--- src/rtl/mux_n_1_pipe.sv ---
// Purpose : N:1 channel mux with a registered, valid/ready-handshaked output word.
// Latency : 1 cycle from acceptance to out_valid when the block is empty.
// Backpressure: the skid build holds two words and registers in_ready; the default build holds one word and in_ready passes out_ready through combinationally.
//
// Optional feature macro: MUX_N_1_PIPE_SKID_EN (defined = main + skid registers, registered in_ready).
//
// Ports:
//   clk        - the only clock, rising edge
//   rst        - asynchronous active-high reset
//   in_data    - N channels, channel i at [i*WIDTH +: WIDTH]
//   sel        - channel index, sampled with in_data
//   in_valid   - upstream offers in_data/sel
//   in_ready   - block can accept this cycle
//   out_data   - selected channel data (zero if sel >= N)
//   out_sel    - sel value travelling with out_data
//   out_err    - sel value travelling with out_data was >= N
//   out_valid  - out_data/out_sel/out_err are valid
//   out_ready  - downstream accepts this cycle
module mux_n_1_pipe #(
    parameter int WIDTH = 32,
    parameter int N     = 4,
    localparam int SEL_W = (N <= 2) ? 1 : $clog2(N)
) (
    input  logic                 clk,
    input  logic                 rst,
    input  logic [N*WIDTH-1:0]   in_data,
    input  logic [SEL_W-1:0]     sel,
    input  logic                 in_valid,
    output logic                 in_ready,
    output logic [WIDTH-1:0]     out_data,
    output logic [SEL_W-1:0]     out_sel,
    output logic                 out_err,
    output logic                 out_valid,
    input  logic                 out_ready
);

    // One extra bit so that N itself is representable for the range check.
    localparam logic [SEL_W:0] N_L = (SEL_W+1)'(N);

    typedef enum logic [1:0] {
        EMPTY = 2'd0,
        ONE   = 2'd1,
        TWO   = 2'd2
    } state_t;

    state_t             state;
    logic [WIDTH-1:0]   main_data;
    logic [SEL_W-1:0]   main_sel;
    logic               main_err;

    logic [WIDTH-1:0]   cap_data;
    logic               cap_err;
    logic               accept;

    // Out-of-range selects match no channel, so the captured data falls back to zero.
    always_comb begin
        cap_data = '0;
        for (int i = 0; i < N; i++) begin
            if (sel == SEL_W'(i)) begin
                cap_data = in_data[i*WIDTH +: WIDTH];
            end
        end
    end

    assign cap_err   = ({1'b0, sel} >= N_L);
    assign accept    = in_valid & in_ready;

    assign out_valid = (state != EMPTY);
    assign out_data  = main_data;
    assign out_sel   = main_sel;
    assign out_err   = main_err;

`ifdef MUX_N_1_PIPE_SKID_EN

    logic [WIDTH-1:0]   skid_data;
    logic [SEL_W-1:0]   skid_sel;
    logic               skid_err;

    // Depends only on state and rst, never on out_ready.
    assign in_ready = (state != TWO) & !rst;

    always_ff @(posedge clk or posedge rst) begin
        if (rst) begin
            state     <= EMPTY;
            main_data <= '0;
            main_sel  <= '0;
            main_err  <= 1'b0;
            skid_data <= '0;
            skid_sel  <= '0;
            skid_err  <= 1'b0;
        end else begin
            case (state)
                EMPTY: begin
                    if (accept) begin
                        main_data <= cap_data;
                        main_sel  <= sel;
                        main_err  <= cap_err;
                        state     <= ONE;
                    end
                end
                ONE: begin
                    if (accept && !out_ready) begin
                        // Main is stalled: park the new word behind it.
                        skid_data <= cap_data;
                        skid_sel  <= sel;
                        skid_err  <= cap_err;
                        state     <= TWO;
                    end else if (accept && out_ready) begin
                        main_data <= cap_data;
                        main_sel  <= sel;
                        main_err  <= cap_err;
                    end else if (out_ready) begin
                        state     <= EMPTY;
                    end
                end
                TWO: begin
                    if (out_ready) begin
                        main_data <= skid_data;
                        main_sel  <= skid_sel;
                        main_err  <= skid_err;
                        state     <= ONE;
                    end
                end
                default: state <= EMPTY;
            endcase
        end
    end

`else

    // Single entry: space exists when empty or when the held word leaves this cycle.
    assign in_ready = (!out_valid | out_ready) & !rst;

    always_ff @(posedge clk or posedge rst) begin
        if (rst) begin
            state     <= EMPTY;
            main_data <= '0;
            main_sel  <= '0;
            main_err  <= 1'b0;
        end else begin
            case (state)
                EMPTY: begin
                    if (accept) begin
                        main_data <= cap_data;
                        main_sel  <= sel;
                        main_err  <= cap_err;
                        state     <= ONE;
                    end
                end
                ONE: begin
                    if (accept) begin
                        main_data <= cap_data;
                        main_sel  <= sel;
                        main_err  <= cap_err;
                    end else if (out_ready) begin
                        state     <= EMPTY;
                    end
                end
                default: state <= EMPTY;
            endcase
        end
    end

`endif

endmodule

--- config.mk ---
export PLATFORM = asap7
export DESIGN_NAME = mux_n_1_pipe
export DESIGN_NICKNAME = d
export VERILOG_FILES = /design/src/rtl/mux_n_1_pipe.sv
export SDC_FILE = /design/constraint.sdc
export NUM_CORES = 1
export LEC_CHECK = 0
export ABC_CLOCK_PERIOD_IN_PS = 375
export BUFFER_PORTS_ARGS = -buffer_cell BUFx2_ASAP7_75t_R
export CAP_MARGIN = 10
export CORE_ASPECT_RATIO = 1.4
export CORE_MARGIN = 2.5
export CORE_UTILIZATION = 39
export CORNER = WC
export DETAILED_ROUTE_END_ITERATION = 16
export HOLD_SLACK_MARGIN = 10.0
export PLACE_DENSITY = 0.66
export RECOVER_POWER = 100
export SYNTH_ARGS = -nofsm -noshare
export SYNTH_HDL_FRONTEND = slang
export SYNTH_SLANG_ARGS = --single-unit
export TNS_END_PERCENT = 10
--- constraint.sdc ---
# times in ps, capacitances in fF
create_clock -name clk -period 375 [get_ports clk]
set_input_delay 75 -clock clk [delete_from_list [all_inputs] [get_ports clk]]
set_output_delay 75 -clock clk [all_outputs]
set_load 3 [all_outputs]
==> results by group, run 1 <==
Die
  • Row count: 51
  • Die H: 19.0 um
  • Num ports: 171
  • Core ar.: 137 um^2
  • Die area: approximately 290 um^2
  • Initial Utilization: 0.399
  • Chip width: 15.0 um

Layout
  • Area grow syn2layout: 29.6%
  • Share of cells above drive strength 1: 0.787
  • Final net count: 641
  • Antenna cells: 0

Logic synthesis
  • Largest family of logic cells by synthesized area: compound AO/OA/AOI/OAI gates
  • Number of synthesized register bits: 35
  • Mean post-synth cell area: approximately 0.18 um^2
  • Post-Syn Area: between 50 and 60 um^2
  • Seq/Total Area, Yosys: 0.243
  • Cells after Synth: 311
  • Complex-gate fraction of the synthesized area: 0.545
  • Yosys warns: 1
  • Simple-gate portion of the synthesized area: 0.111
  • Adder-cell share of the synthesized area: 0
  • Library cells used by synthesis: 19
  • Xor/xnor share of the synthesized area: 0

Worst setup path
  • CP top delay family: flip-flops
  • Worst setup SP type: register
  • Crit path largest cell delay: 116 ps
  • Critical path type: reg2out
  • Reg-to-Reg End: out_data[30]
  • Critical R2R Launch: state[0]
  • Critical Path End Type: output port
  • CP bufs+invs: 1
  • Worst path depth: 3
  • WP data arrival: 283 ps
  • Cell Chain, Critical Path: NOR2x2, NOR2x1, BUFx2
  • CP max FO: 3
  • Worst setup path startpoint: state[0]
  • Worst EP required: ~300 ps
  • R2R setup slack: 20 ps
  • R2R depth: 5
  • Critical-path top delay cell: DFFASRHQNx1

Clock tree
  • CTS sink cnt: 35
  • # H-tree levels: 2
  • Clk buf depth: 2
  • Clock Latency Late Sink: around 80 ps
  • Clk pin slew, worst setup/hold paths: 30 ps
  • Post-cts gate resize count: 0
  • CTS tree: done
  • Root Driver: BUFx4
  • Num CTS Buffers: 5

Hold path
  • Hold Crit Start: in_valid
  • Hold Crit Class: in2reg
  • Worst hold endpoint: state[0]
  • WHS Path Cells: 2

Timing
  • F_max: 2790 MHz
  • Period utilisation layout: 0.955
  • Hold Vio Cnt, Final: 0
  • Setup Skew: 2.76 ps
  • Setup TNS Final: 0 ps
  • Minimum clock period: 358 ps
  • Pins over their slew limit: 0
  • Tightest Pin Transition: roughly 240 ps
  • Unrepaired setup endpoints after global routing: false
  • Relative slew slack: 0.264
  • Final setup fails: 0

Job
  • Max-cap violations: 0

Global route
  • Total grt overflow: 0
  • Largest net degree at the start of global routing: 40
  • First-pass GRT wire length: 2250 um
  • Total GRT Usage: 0.0635
  • Vias in the first global route: 3928

Run status
  • Outcome: finished clean

Place
  • GPL Wtd Cong: 0.555
  • Port bufs: 169
  • DP Wirelength: 1320 um

Detailed routing
  • Wirelength per Cell: 2.51 um
  • DRT Wirelength: 1530 um
  • Post-route DRC: 0
  • Vias per std cell: 6.07
  • Via Count: roughly 3.7k
  • DRT iter0 DRCs: 72
  • DR pass1 iterations: 3
  • ANT nets after route: 0

Power and ir drop
  • Pwr Total: 0.320 mW
  • Power Density: 4520 nW/um^2
  • Maximum VDD drop: 0.00174 V
  • Leakage Power: 627 nW
-- how the worst max path moves through the flow --
stage / end
6_report: in_ready
5_1_grt: in_ready
4_1_cts: in_ready
3_5_place_dp: out_data[29]
3_3_place_gp: out_data[31]
2_1_floorplan: out_data[22]
-- cells by family after synthesis --
family,Yosys count
compound gates,132
simple gates,68
flops,35
buf+inv,74
other cells,2
-- power by group --
part	switching, mW	internal [mW]
Combinational	0.0787	0.0841
Sequential	0.00450	0.0922
Clock	0.0282	0.0316
-- state kept, by name, indices dropped and copies added, names as in the netlist --
signal    flops
state         1
out_sel       2
out_data     32
-- metal layers --
layer | GRT usage | wire (um) | part of all wire | vias up
M2 | 0.101 | 459 | 0.30 | 1876
M5 | 0.0548 | 219 | 0.14 | 0
M1 | - | - | - | 1477
M3 | 0.120 | 657 | 0.43 | 234
M7 | 0 | 0 | 0 | -
M6 | 0 | 0 | 0 | 0
M4 | 0.0400 | 194 | 0.13 | 118
-- cell usage in the layout, fill, tap and decap left out, types with 5 or more instances in the layout --
| cell type | count |
|---|---|
| AND2x2 | 64 |
| AO211x2 | 64 |
| AO31x2 | 32 |
| BUFx2 | 181 |
| BUFx4 | 5 |
| BUFx6f | 5 |
| DFFASRHQNx1 | 35 |
| INVx1 | 35 |
| OA31x2 | 32 |
| TIEHIx1 | 35 |
-- final cells by class --
class	instances	area (um^2)
tie cells	36	1.57
fillers	708	66.0
inverters	39	1.87
repair buffers	190	14.4
clock buffers	8	0.860
multi-input cells	200	35.9
well taps	102	2.97
flip-flops and latches	35	13.3
-- through the flow --
| step | instance area [um^2] | worst slack (ps) | cells | hold slack, ps | utilization |
|---|---|---|---|---|---|
| 3_5_place_dp | 69.9 | 11.6 | 600 | 107 | 0.511 |
| 3_3_place_gp | 69.9 | 17.4 | 600 | 106 | 0.511 |
| 6_report | 70.8 | 16.7 | 610 | 30.3 | 0.517 |
| 4_1_cts | 70.9 | 12.9 | 610 | 28.1 | 0.518 |
| 5_1_grt | 70.8 | 3.31 | 610 | 27.6 | 0.517 |
| 2_1_floorplan | 56.1 | 53.2 | 345 | 85.0 | - |
-- cells in the mapped netlist --
master / number / area [um^2]
BUFx3: 5 / 0.437
INVx8: 1 / 0.146
OA21x2: 2 / 0.204
AO31x2: 32 / 7.46
INVx2: 3 / 0.175
OR4x2: 2 / 0.233
TIELOx1: 1 / 0.0437
OA31x2: 32 / 7.00
BUFx12f: 5 / 1.31
TIEHIx1: 1 / 0.0437
AO211x2: 64 / 14.9
AO21x1: 1 / 0.0875
NOR2x2: 1 / 0.146
INVx1: 35 / 1.53
OA211x2: 1 / 0.117
DFFASRHQNx1: 35 / 13.3
BUFx2: 25 / 1.82
NOR2x1: 1 / 0.0875
AND2x2: 64 / 5.60
-- timing repair --
action,4_1_cts,5_1_grt
setup buffers,2,0
hold buffers,0,0
hold endpoints to repair,0,0
endpoints found under the setup margin,1,0
(Power assumes the default switching activity.)
==> inputs of run 2 (changes only) <==
--- a/config.mk
+++ b/config.mk
@@ -16,6 +16,7 @@
 export HOLD_SLACK_MARGIN = 10.0
 export PLACE_DENSITY = 0.66
 export RECOVER_POWER = 100
+export SETUP_SLACK_MARGIN = 30.0
 export SYNTH_ARGS = -nofsm -noshare
 export SYNTH_HDL_FRONTEND = slang
 export SYNTH_SLANG_ARGS = --single-unit
==> run 2 against run 1 <==
Against the previous run: sequential share of layout area about the same; sequential power about the same; first-iteration DRC count stayed put; hold slack about the same; combinational power barely moved; wire length barely moved; non-clock buffer count unchanged; critical endpoint is now out_data[30]; critical path type is now reg2reg; utilization is essentially flat.
==> results by group, run 2 (synthesis results as in run 1) <==
Die
  • Num ports: 171 (unchanged)
  • Die area: 285 um^2 (unchanged)
  • Row count: 51 (unchanged)
  • Chip width: 15.0 um (unchanged)
  • Core ar.: 137 um^2 (unchanged)
  • Die H: 19.0 um (unchanged)
  • Initial Utilization: 0.399 (unchanged)

Timing
  • Setup Skew: 2.72 ps (-0.0333 ps)
  • Pins over their slew limit: 0 (unchanged)
  • F_max: 2840 MHz (+1.6%)
  • Hold Vio Cnt, Final: 0 (unchanged)
  • Final setup fails: 0 (unchanged)
  • Tightest Pin Transition: 239 ps (+3.15 ps)
  • Relative slew slack: 0.254 (-0.00985)
  • Post-Route Hold Slack: 30.3 ps (+0.0222 ps)
  • Period utilisation layout: 0.940 (-0.0152)
  • Setup TNS Final: 0 ps (unchanged)
  • Setup slack after layout: 22.4 ps (+5.71 ps)
  • Minimum clock period: 353 ps (-5.72 ps)
  • Unrepaired setup endpoints after global routing: true

Detailed routing
  • DR pass1 iterations: 3 (unchanged)
  • Post-route DRC: 0 (unchanged)
  • Vias per std cell: 6.07 (about the same)
  • ANT nets after route: 0 (unchanged)
  • DRT iter0 DRCs: 72 (unchanged)
  • Via Count: 3702 (-0.081%)
  • DRT Wirelength: 1530 um (about the same)
  • Wirelength per Cell: 2.51 um (about the same)

Worst setup path
  • Cell Chain, Critical Path: NOR2x2, BUFx2, BUFx6f, OA31x2, AO31x2
  • Crit path largest cell delay: 115 ps (about the same)
  • Reg-to-Reg End: out_data[30]
  • CP max FO: 11 (+8)
  • Critical-path top delay cell: DFFASRHQNx1
  • Critical R2R Launch: state[0]
  • R2R depth: 5 (unchanged)
  • Critical path type: reg2reg
  • Worst setup path startpoint: state[0]
  • WP data arrival: 405 ps (+122 ps)
  • CP top delay family: flip-flops
  • CP bufs+invs: 2 (+1)
  • Worst setup SP type: register
  • Worst EP required: 428 ps (+128 ps)
  • Critical Path End Type: register
  • R2R setup slack: 22 ps (+3 ps)

Clock tree
  • Root Driver: BUFx4
  • Num CTS Buffers: 5 (unchanged)
  • # H-tree levels: 2 (unchanged)
  • CTS tree: done
  • Clk pin slew, worst setup/hold paths: 30 ps (about the same)
  • CTS sink cnt: 35 (unchanged)
  • Clock Latency Late Sink: 78 ps (about the same)
  • Clk buf depth: 2 (unchanged)

Layout
  • Area grow syn2layout: 29.7% (about the same)
  • Max FFs per register: 32 (unchanged)
  • Commonest non-fill, non-tap cell in the layout: BUFx2
  • Share of cells above drive strength 1: 0.787 (unchanged)
  • Most frequent cells in the layout: 179 x BUFx2, 64 x AND2x2, 64 x AO211x2
  • Final Core Density: 0.518 (about the same)
  • Antenna cells: 0 (unchanged)
  • Final net count: 641 (unchanged)
  • Finished Layout Cells: 610 (unchanged)

Place
  • DP Wirelength: 1320 um (unchanged)
  • Port bufs: 169 (unchanged)
  • Dpl ws: 11.6 ps (unchanged)
  • Post-Place Cells: 600 (unchanged)
  • GPL Wtd Cong: 0.555 (unchanged)

Hold path
  • Worst hold endpoint: state[0]
  • WHS Path Cells: 2 (unchanged)
  • Hold Crit Start: in_valid
  • Hold Crit Class: in2reg

Global route
  • Total grt overflow: 0 (unchanged)
  • Largest net degree at the start of global routing: 40 (unchanged)
  • Vias in the first global route: 3928 (unchanged)
  • Total GRT Usage: 0.0635 (unchanged)
  • First-pass GRT wire length: 2250 um (unchanged)

Run status
  • Outcome: finished clean

Job
  • Max-cap violations: 0 (unchanged)

Power and ir drop
  • Maximum VDD drop: 0.00175 V (+0.24%)
  • Power Density: 4520 nW/um^2 (about the same)
  • Leakage Power: 630 nW (+0.40%)
run 2: cell types whose count changed in the layout (fill, tap and decap cells not counted):
cell / before / now
BUFx2: 181 / 179
BUFx3: 3 / 4
BUFx5: 3 / 4
run 2: report_power, final:
part	switching [mW]	internal [mW]
Combinational	0.0788	0.0843
Clock	0.0282	0.0316
Sequential	0.00448	0.0923
run 2: cell type report:
class / instances / area, um^2
Tie cell: 36 / 1.57
Clock buffer: 8 / 0.860
Timing Repair Buffer: 190 / 14.4
Inverter: 39 / 1.87
Sequential cell: 35 / 13.3
Fill cell: 706 / 66.0
Tap cell: 102 / 2.97
Multi-Input combinational cell: 200 / 35.9
run 2: worst max-delay path by stage:
stage / end / slack, ps / depth (start not counted)
final: out_data[30] / 22 / 5
after global routing: in_ready / 10 / 3
after CTS: in_ready / 17 / 3
after detailed placement: out_data[29] / 12 / 4
after global placement: out_data[31] / 17 / 4
after floorplan: out_data[22] / 53 / 4
run 2: layer usage:
layer / vias to the layer above / wire, um / share of wire / track usage
M5: 0 / 219 / 0.14 / 0.0548
M2: 1875 / 460 / 0.30 / 0.101
M3: 232 / 657 / 0.43 / 0.120
M6: 0 / 0 / 0 / 0
M4: 118 / 195 / 0.13 / 0.0400
M7: - / 0 / 0 / 0
M1: 1477 / - / - / -
run 2: metrics by stage:
stage,cell area [um^2],power (mW)
finish,70.9,0.320
detailed placement,69.9,0.264
global route,70.9,0.332
floorplan,56.1,0.215
CTS,70.9,0.324
global placement,69.9,0.262
run 2: repair_timing:
| item | 4_1_cts | 5_1_grt |
|---|---|---|
| gates resized for setup | 1 | 0 |
| hold buffers | 0 | 0 |
| pin swaps | 1 | 1 |
| setup endpoints to repair | 1 | 33 |
| setup buffers | 2 | 0 |
| gates cloned | 0 | 0 |
run 2: worst reg2reg max path, delay by kind of cell (launching register included):
kind / cells / stage delay, ps
AO/OA/AOI/OAI: 2 / 84
AND/OR/NAND/NOR: 1 / 27
buffers and inverters: 2 / 101
flip-flops: 1 / 115
==> inputs of run 3 (changes only) <==
--- a/config.mk
+++ b/config.mk
@@ -10,11 +10,10 @@
 export CAP_MARGIN = 10
 export CORE_ASPECT_RATIO = 1.4
 export CORE_MARGIN = 2.5
-export CORE_UTILIZATION = 39
+export CORE_UTILIZATION = 51
 export CORNER = WC
 export DETAILED_ROUTE_END_ITERATION = 16
-export HOLD_SLACK_MARGIN = 10.0
-export PLACE_DENSITY = 0.66
+export PLACE_DENSITY = 0.82
 export RECOVER_POWER = 100
 export SETUP_SLACK_MARGIN = 30.0
 export SYNTH_ARGS = -nofsm -noshare
==> run 3 against run 2 <==
Against the previous run: clock-buffer cell count decreased by 1; utilization increased by 17 points; wire length decreased by 3.5%; first-iteration DRC count decreased by 14%.
==> results by group, run 3 (synthesis results as in run 1) <==
Clock tree
  • Clk buf depth: 2 (unchanged)
  • # H-tree levels: 2 (unchanged)
  • Clk pin slew, worst setup/hold paths: 32 ps (+2 ps)
  • Root Driver: BUFx4
  • Clock Latency Late Sink: 79 ps (about the same)
  • Num CTS Buffers: 5 (unchanged)
  • CTS sink cnt: 35 (unchanged)
  • CTS tree: done

Power and ir drop
  • Leakage Power: 640 nW (+1.6%)
  • Power Density: 4580 nW/um^2 (+1.4%)
  • Maximum VDD drop: 0.00157 V (-10%)
  • Pwr Total: 0.324 mW (+1.3%)

Timing
  • Pins over their slew limit: 0 (unchanged)
  • F_max: 2690 MHz (-5.0%)
  • Post-Route Hold Slack: 28.3 ps (-2.06 ps)
  • Period utilisation layout: 0.990 (+0.0498)
  • Relative slew slack: 0.258 (+0.00354)
  • Unrepaired setup endpoints after global routing: true
  • Minimum clock period: 371 ps (+18.7 ps)
  • Setup slack after layout: 3.77 ps (-18.7 ps)
  • Setup Skew: 3.77 ps (+1.04 ps)
  • Hold Vio Cnt, Final: 0 (unchanged)
  • Final setup fails: 0 (unchanged)
  • Tightest Pin Transition: 237 ps (-1.13 ps)

Worst setup path
  • Worst setup SP type: register
  • Critical Path End Type: output port
  • Worst EP required: 300 ps (-128 ps)
  • WP data arrival: 296 ps (-109 ps)
  • CP max FO: 2 (-9)
  • Critical path type: reg2out

Global route
  • Total grt overflow: 0 (unchanged)
  • Total GRT Usage: 0.0732 (+0.00969)
  • First-pass GRT wire length: 2190 um (-2.9%)
  • Largest net degree at the start of global routing: 43 (+7.5%)
  • Vias in the first global route: 4014 (+2.2%)

Die
  • Die H: 17.2 um (-9.3%)
  • Chip width: 13.7 um (-8.4%)
  • Core ar.: 103 um^2 (-25%)
  • Die area: 237 um^2 (-17%)
  • Num ports: 171 (unchanged)
  • Initial Utilization: 0.529 (+0.130)
  • Row count: 44 (-14%)

Layout
  • Antenna cells: 0 (unchanged)
  • Max FFs per register: 32 (unchanged)
  • Most frequent cells in the layout: 179 x BUFx2, 64 x AND2x2, 64 x AO211x2
  • Share of cells above drive strength 1: 0.790 (+0.00238)
  • Commonest non-fill, non-tap cell in the layout: BUFx2
  • Area grow syn2layout: 29.6% (about the same)
  • Final net count: 642 (+0.16%)

Detailed routing
  • Vias per std cell: 6.40 (+5.4%)
  • Post-route DRC: 0 (unchanged)
  • Wirelength per Cell: 2.48 um (-1.4%)
  • Via Count: 3820 (+3.2%)
  • DRT Wirelength: 1480 um (-3.5%)
  • DR pass1 iterations: 4 (+1)
  • ANT nets after route: 0 (unchanged)
  • DRT iter0 DRCs: 62 (-14%)

Job
  • Max-cap violations: 0 (unchanged)

Place
  • Port bufs: 169 (unchanged)
  • GPL Wtd Cong: 0.536 (-3.4%)
  • DP Wirelength: 1270 um (-3.9%)
  • Dpl ws: 10.1 ps (-1.45 ps)

Hold path
  • Hold Crit Class: in2reg

Run status
  • Outcome: finished clean
-- run 3: changes by cell type in the layout (fill, tap and decap cells not counted), sizes merged --
cell,previous run,this run
INV,39,40
-- run 3: worst paths after layout --
kind | from | to | slack [ps] | cells past startpoint
max reg2reg | state[0] | out_data[21] | 5 | 5
max | state[0] | in_ready | 4 | 4
min | in_valid | state[0] | 28 | 2
min reg2reg | out_sel[0] | out_sel[0] | 107 | 2
min in group asynchronous | rst | out_data[7] | 92 | 3
max in group asynchronous | rst | out_data[25] | 225 | 3
-- run 3: what timing repair did --
item,in CTS,in global routing
endpoints found under the setup margin,1,29
setup buffers,3,1
hold buffers,0,0
gates resized for setup,6,1
pin swaps,1,1
gates cloned,0,0
-- run 3: per-stage QoR --
step | area, um^2 | util | cells | TNS, ps
floorplan | 56.1 | - | 345 | 0
global placement | 69.2 | 0.670 | 585 | 0
detailed placement | 69.2 | 0.670 | 585 | 0
CTS | 70.7 | 0.685 | 596 | -0.307
global route | 70.8 | 0.686 | 597 | -26.8
finish | 70.8 | 0.686 | 597 | 0
-- run 3: critical path: stages (launching register included) --
cell         delay (ps)
DFFASRHQNx1         110
NOR2x2               31
BUFx12f              30
NOR2x2               12
BUFx6f               32
-- run 3: area by class of cell --
class	instances	area, um^2
timing repair buffer	191	14.7
fill	509	32.5
clock inverter	1	0.0875
sequential	35	13.3
inverter	39	1.87
clock buffer	7	0.860
tap	88	2.57
multi-input combinational	200	35.9
tie	36	1.57
-- run 3: power by group --
part	leakage (nW)	switching, mW	internal (mW)
clock	16.3	0.0294	0.0338
sequential	81.6	0.00442	0.0922
combinational	542	0.0787	0.0851
-- run 3: metal layers --
| layer | vias up | wire (um) | track usage |
|---|---|---|---|
| M7 | - | 0 | 0 |
| M6 | 2 | 0 | 0 |
| M5 | 2 | 197 | 0.0602 |
| M4 | 120 | 185 | 0.0441 |
| M3 | 277 | 629 | 0.137 |
| M2 | 1940 | 467 | 0.122 |
| M1 | 1479 | - | - |
